===== src/rtl/port_frame_packer.sv =====
`default_nettype none
// ============================================================================
// Module      : port_frame_packer
// Description : Packs PORT consecutive WIDTH-bit words into one frame with a
//               per-frame rotation select. An assembly buffer and an output
//               register are double-buffered. Optional macro PACKER_FLUSH_EN
//               adds a flush input that closes a partial frame early.
// Revision    : 1.0 - initial release
// ============================================================================
module port_frame_packer #(
    parameter int WIDTH     = 64,
    parameter int PORT      = 8,
    parameter int SEL_WIDTH = $clog2(PORT)
) (
    input  logic                    clk,
    input  logic                    rst_n,
    input  logic [WIDTH-1:0]        in_data,
    input  logic                    in_valid,
    output logic                    in_ready,
    input  logic [SEL_WIDTH-1:0]    in_rot,
`ifdef PACKER_FLUSH_EN
    input  logic                    flush,
`endif
    output logic [WIDTH*PORT-1:0]   out_data,
    output logic [SEL_WIDTH-1:0]    out_select,
    output logic                    out_valid,
    input  logic                    out_ready,
    output logic [SEL_WIDTH-1:0]    word_idx
);

    logic [WIDTH*PORT-1:0] r_asm;
    logic                  r_asm_full;
    logic [SEL_WIDTH-1:0]  r_rot;

    logic                  w_accept;
    logic                  w_last;
    logic                  w_close;
    logic                  w_full_next;
    logic                  w_xfer;
    logic [WIDTH*PORT-1:0] w_asm_next;
    logic [SEL_WIDTH-1:0]  w_rot_next;

    assign in_ready = !r_asm_full;
    assign w_accept = in_valid && in_ready;
    assign w_last   = (word_idx == SEL_WIDTH'(PORT - 1));

`ifdef PACKER_FLUSH_EN
    // A flush only closes a frame that holds at least one word.
    assign w_close = (w_accept && w_last) ||
                     (flush && in_ready && ((word_idx != '0) || w_accept));
`else
    assign w_close = w_accept && w_last;
`endif

    // The completing word can go straight to the output register, so a full
    // assembly buffer is only ever registered when the output is blocked.
    assign w_full_next = r_asm_full || w_close;
    assign w_xfer      = w_full_next && (!out_valid || out_ready);
    assign w_rot_next  = (w_accept && (word_idx == '0)) ? in_rot : r_rot;

    always_comb begin
        w_asm_next = r_asm;
        for (int i = 0; i < PORT; i++) begin
            if (w_accept && (word_idx == SEL_WIDTH'(i))) begin
                w_asm_next[i*WIDTH +: WIDTH] = in_data;
            end
        end
    end

    always_ff @(posedge clk or negedge rst_n) begin
        if (!rst_n) begin
            r_asm      <= '0;
            r_asm_full <= 1'b0;
            r_rot      <= '0;
            word_idx   <= '0;
            out_data   <= '0;
            out_select <= '0;
            out_valid  <= 1'b0;
        end else begin
            r_rot <= w_rot_next;

            if (w_xfer) begin
                out_data   <= w_asm_next;
                out_select <= w_rot_next;
                out_valid  <= 1'b1;
                r_asm      <= '0;
                r_asm_full <= 1'b0;
            end else begin
                if (out_ready) begin
                    out_valid <= 1'b0;
                end
                r_asm      <= w_asm_next;
                r_asm_full <= w_full_next;
            end

            if (w_close) begin
                word_idx <= '0;
            end else if (w_accept) begin
                word_idx <= word_idx + SEL_WIDTH'(1);
            end
        end
    end

endmodule
`default_nettype wire


===== config.mk =====
export PLATFORM = asap7
export DESIGN_NAME = port_frame_packer
export DESIGN_NICKNAME = d
export VERILOG_FILES = /design/src/rtl/port_frame_packer.sv
export SDC_FILE = /design/constraint.sdc
export NUM_CORES = 2
export LEC_CHECK = 0
export ABC_AREA = 1
export BUFFER_PORTS_ARGS = -buffer_cell BUFx2_ASAP7_75t_R
export CAP_MARGIN = 40
export CORE_MARGIN = 2
export CORE_UTILIZATION = 53
export CORNER = BC
export DETAILED_ROUTE_END_ITERATION = 10
export PLACE_DENSITY = 0.74
export SYNTH_ARGS = -nofsm -noshare
export SYNTH_HDL_FRONTEND = slang
export SYNTH_SLANG_ARGS = --single-unit
export TNS_END_PERCENT = 30

===== constraint.sdc =====
# times in ps, capacitances in fF
create_clock -name clk -period 345 [get_ports clk]
set_input_delay 69 -clock clk [delete_from_list [all_inputs] [get_ports clk]]
set_output_delay 69 -clock clk [all_outputs]
set_load 1 [all_outputs]

# After elaboration in Yosys (flattened, before gate mapping)
# Cells that the tools add are included.
# W data, S select, Z words.
# word_totals
ff_bits,1035
in_bits,71
output_inout_bits,520
word_cells,47
# op_classes
n_addsub,1
eq_ne,7
n_mux,15
n_reduce_logical,17
# op_table
cell,n
$mux W512,1
$mux W64,8
$eq A3 B3 Y1 const B,4
$logic_and A1 B1 Y1,10
$mux W3,3
$eq A3 B2 Y1 const B,2
$reduce_bool A2 Y1,2
$add A3 B1 Y3 const B,1
$eq A3 B1 Y1 const B,1
$logic_not A3 Y1,1
$mux W1,3
$logic_not A1 Y1,2
$logic_or A1 B1 Y1,2

# Logic depth before layout (Yosys ltp)
# logic_depth
depth_word,6
ltp_mapped,9

# Worst setup path after synthesis
# Ideal clock, no wire load.
# synth_path
path_type,input port to flip-flop
startpoint,input port in_valid
endpoint,register out_data[461]
arrival_ps,214.0
required_ps,329.7
slack_ps,115.8
cell_stages,8
path_cell_list,NAND2x1 > NOR2x1 > AOI21x1 > BUFx2 > BUFx2 > BUFx2 > OAI21x1 > OAI21x1
# synth_between
elab_chain_len,4
elab_cells_between_ends,5
cone_classes,1 x mux; 4 x reduce/logical
# synth_lines
item,line_no,text
"start, declared",18,"input logic in_valid,"
$logic_and A1 B1 Y1 *,44,assign w_accept = in_valid && in_ready;
$logic_and A1 B1 Y1 *,"52, 64",
$logic_or A1 B1 Y1,57,assign w_full_next = r_asm_full || w_close;
$logic_and A1 B1 Y1,58,assign w_xfer = w_full_next && (!out_valid || out_ready);
"end signal, assigned",83,out_data <= w_asm_next;
"end, declared",24,"output logic [WIDTH*PORT-1:0] out_data,"
# Every way passes the cells marked *; elsewhere a longest branch is shown, timed or not.
# A chain may end at the register's enable or synchronous reset.

# Worst setup path in the final report
# layout_path
startpoint,register word_idx[2]
endpoint,register out_data[408]
# layout_between
elab_chain_len,4
elab_cells_between_ends,7
cone_classes,2 x eq/ne; 1 x mux; 4 x reduce/logical
# layout_lines
item,line_no,text
"start, declared",28,output logic [SEL_WIDTH-1:0] word_idx
"start signal, assigned",99,word_idx <= word_idx + SEL_WIDTH'(1);
$eq A3 B3 Y1,45,assign w_last = (word_idx == SEL_WIDTH'(PORT - 1));
$logic_and A1 B1 Y1,52,assign w_close = w_accept && w_last;
$logic_or A1 B1 Y1,57,
$logic_and A1 B1 Y1,58,
# Parallel ways exist; a longest one is shown, timed or not.

==> flow_summary_export.csv <==
group,metric,value,unit
finish,area_growth_syn_to_layout,14.3,%
pwr,vdd.ir_drop.worst,12.7,mV
timing,min_period_over_period,100,%
run,cap_viol_max_count,0,
finish,stdcell_area,923,sq um
drt,drt-m2-wl,7.52,mm
finish,multi_input_comb_area,355,sq um
timing,fmax,2.90,GHz
placement,dpl.hpwl,14.8,mm
yosys,synth.lib_cells_used.distinct,14,
drt,m3_wirelength,10.2,mm
yosys,synth_seq_cells,1035,
yosys,syn-cell-area,807,sq um
pwr,totalPowerFinal,0.0252,W
setup_path,cp_data_required_time,413,ps
finish,final_core_util,61.4,%
timing,timing.clock.skew,13.2,ps
min_path,hold_removal_path_class,"in2reg",
clock_tree,cts_inserted_buffers,54,
clock_tree,htree_levels,2,
global_routing,grt-ovfl-total,0,
timing,setup_slack,-0.237,ps
floorplanning,die_height,43.0,microns
timing,setup_viol,1,
finish,layout_common_cells,"1546 x OAI21x1, 1035 x DFFASRHQNx1, 1035 x TIEHIx1",
drt,num_vias,55687,
clock_tree,numClockSinks,1035,
clock_tree,post-cts-setup-buffer-count,0,
finish,num-fill-cells,7520,
drt,wl_per_cell,3.04,microns
floorplanning,core_region_area,0.00150,sq mm
drt,routed_wirelength,21.3,mm
clock_tree,cts.clk_slew.worst_paths,18,ps
timing,timing.final.crit_period,345,ps
yosys,syn-mean-instance-area,0.155,sq um
timing,final_hold_viol_count,0,
global_routing,first_global_vias,47691,
placement,gpl.final_weighted_congestion,0.578,
run_status,violations_in_the_final_reports,"setup timing",
timing,slew_headroom,7.10,%
finish,layout_commonest_cell,"OAI21x1",
setup_path,crit_path_end_kind,"flip-flop",
floorplanning,placement_rows,143,
drt,drt_iter0_markers,1375,
setup_path,worst-endpoint-arrival,413,ps
timing,worst-slew-pin-transition,297,ps
drt,m4RoutedLength,3.09,mm
floorplanning,die_width,43.0,microns
timing,final.hold.worst_slack,11.9,ps
drt,detail_route.drc_violations,0,
pwr,power.static_leakage,402,nW
run_status,outcome,"complete, but fails checks",
clock_tree,clkLatencyLatePin,89,ps
drt,detail_route.first_pass.iterations,4,
clock_tree,cts_buffer_depth,3,
placement,dpl-instance-area,899,sq um
yosys,count_of_warnings_emitted_by_yosys,1,
timing,report.final.slew_viol_count,0,
yosys,synth_area_leader_cell,"DFFASRHQNx1",
floorplanning,design.die.area,0.00185,sq mm
clock_tree,cts_tree,"done",
global_routing,grt_max_degree,129,
finish,num_antenna_cells,0,
yosys,syn_inst,5194,
drt,vias_per_cell,7.93,
floorplanning,initial_utilization,53.7,%
setup_path,worst-path-max-fanout,68,
clock_tree,clk_root_buffer_cell,"BUFx8",
pwr,power.density_cell_area,27300,mW/mm^2
timing,rsz0062_at_grt,"no",
drt,post_detailed_route_count_of_antenna_violating_nets,0,
yosys,synth-seq-area-share,48.6,%
finish,nNetsFinal,6690,
setup_path,worstSetupStartpointType,"flip-flop",
finish,layout-drive-gt1-share,13.6,%
placement,buffer_ports.inserted,590,
global_routing,groute.usage.overall,13.4,%
placement,preCtsSetupSlack,58.6,ps
global_routing,grt_first_pass_wirelength,31.1,mm
yosys,synthTopCellsByArea,"DFFASRHQNx1 49%, OAI21x1 22%, NAND3x1 10%",
floorplanning,pin_count,591,
yosys,post_synth_top_area_share,48.6,%
finish,seqCellArea,392,sq um
setup_path,critical_path_class,"reg2reg",
setup_path,worst-r2r-setup-slack,-0.2,ps
[final timing paths]
path | startpoint | cells past startpoint | endpoint
max reg2reg | word_idx[2] | 7 | out_data[408]
max | word_idx[2] | 7 | out_data[408]
max in group asynchronous | rst_n | 5 | r_asm[164]
min in group asynchronous | rst_n | 3 | out_data[206]
min | out_ready | 4 | out_valid
min reg2reg | r_asm[176] | 3 | out_data[176]
[cell families after synthesis]
family | count (synthesis) | share of synthesized area [%]
flip-flops | 1035 | 48.6
XOR/XNOR | 2 | 0.0397
AO/OA/AOI/OAI | 1548 | 22.4
other | 1 | 0.00542
buffers and inverters | 1051 | 7.47
AND/OR/NAND/NOR | 1557 | 21.5
[metrics by stage]
step	setup TNS [ps]	cells
global placement	0	6911
floorplan	0	6228
finish	-0.237	7022
detailed placement	0	6917
global route	0	7022
CTS	0	7021
[power breakdown]
group | internal (W) | total [W] | switching, W
sequential | 0.00749 | 0.00842 | 0.000931
combinational | 0.00435 | 0.0133 | 0.00898
clock | 0.00180 | 0.00346 | 0.00166
[layout make-up]
cell class	instances	area share, %
clock buffers	82	2.32
clock inverters	19	0.242
inverters	597	2.85
multi-input cells	3107	38.5
flip-flops and latches	1035	42.5
well taps	358	1.13
tie cells	1035	4.90
repair buffers	789	7.56
[flip-flops by register name (all words and copies together) (netlist names)]
register / cells
r_asm_full: 1
r_rot: 3
out_data: 512
out_valid: 1
r_asm: 512
word_idx: 3
out_select: 3
[layer usage]
metal / global-route usage (%) / share of wire (%) / vias up
M1: - / - / 18451
M2: 33.5 / 35 / 32196
M3: 26.2 / 48 / 4581
M4: 4.38 / 14 / 459
M5: 2.08 / 2.6 / 0
M6: 0 / 0 / 0
M7: 0 / 0 / -
[Yosys cell counts]
cell,n
XOR2x2,2
BUFx2,381
AOI21x1,1
AND2x2,2
INVx2,3
AO21x1,1
NAND3x1,516
NAND2x1,519
BUFx3,73
OAI21x1,1546
DFFASRHQNx1,1035
TIEHIx1,1
INVx1,594
NOR2x1,520
[worst max-delay path, stage by stage, from the launching register on]
cell and delay [ps]:
DFFASRHQNx1 63, INVx2 22, NAND3x2 18, BUFx6f 22, BUFx16f 31, OAI21x1 33
NAND2x1 16, OAI21x1 12
[what timing repair did]
item,4_1_cts,5_1_grt
endpoints found under the hold margin,21,0
endpoints found under the setup margin,0,86
gates resized for setup,0,0
hold buffers,3,0
No activity file was read; power rests on OpenSTA's default activity.
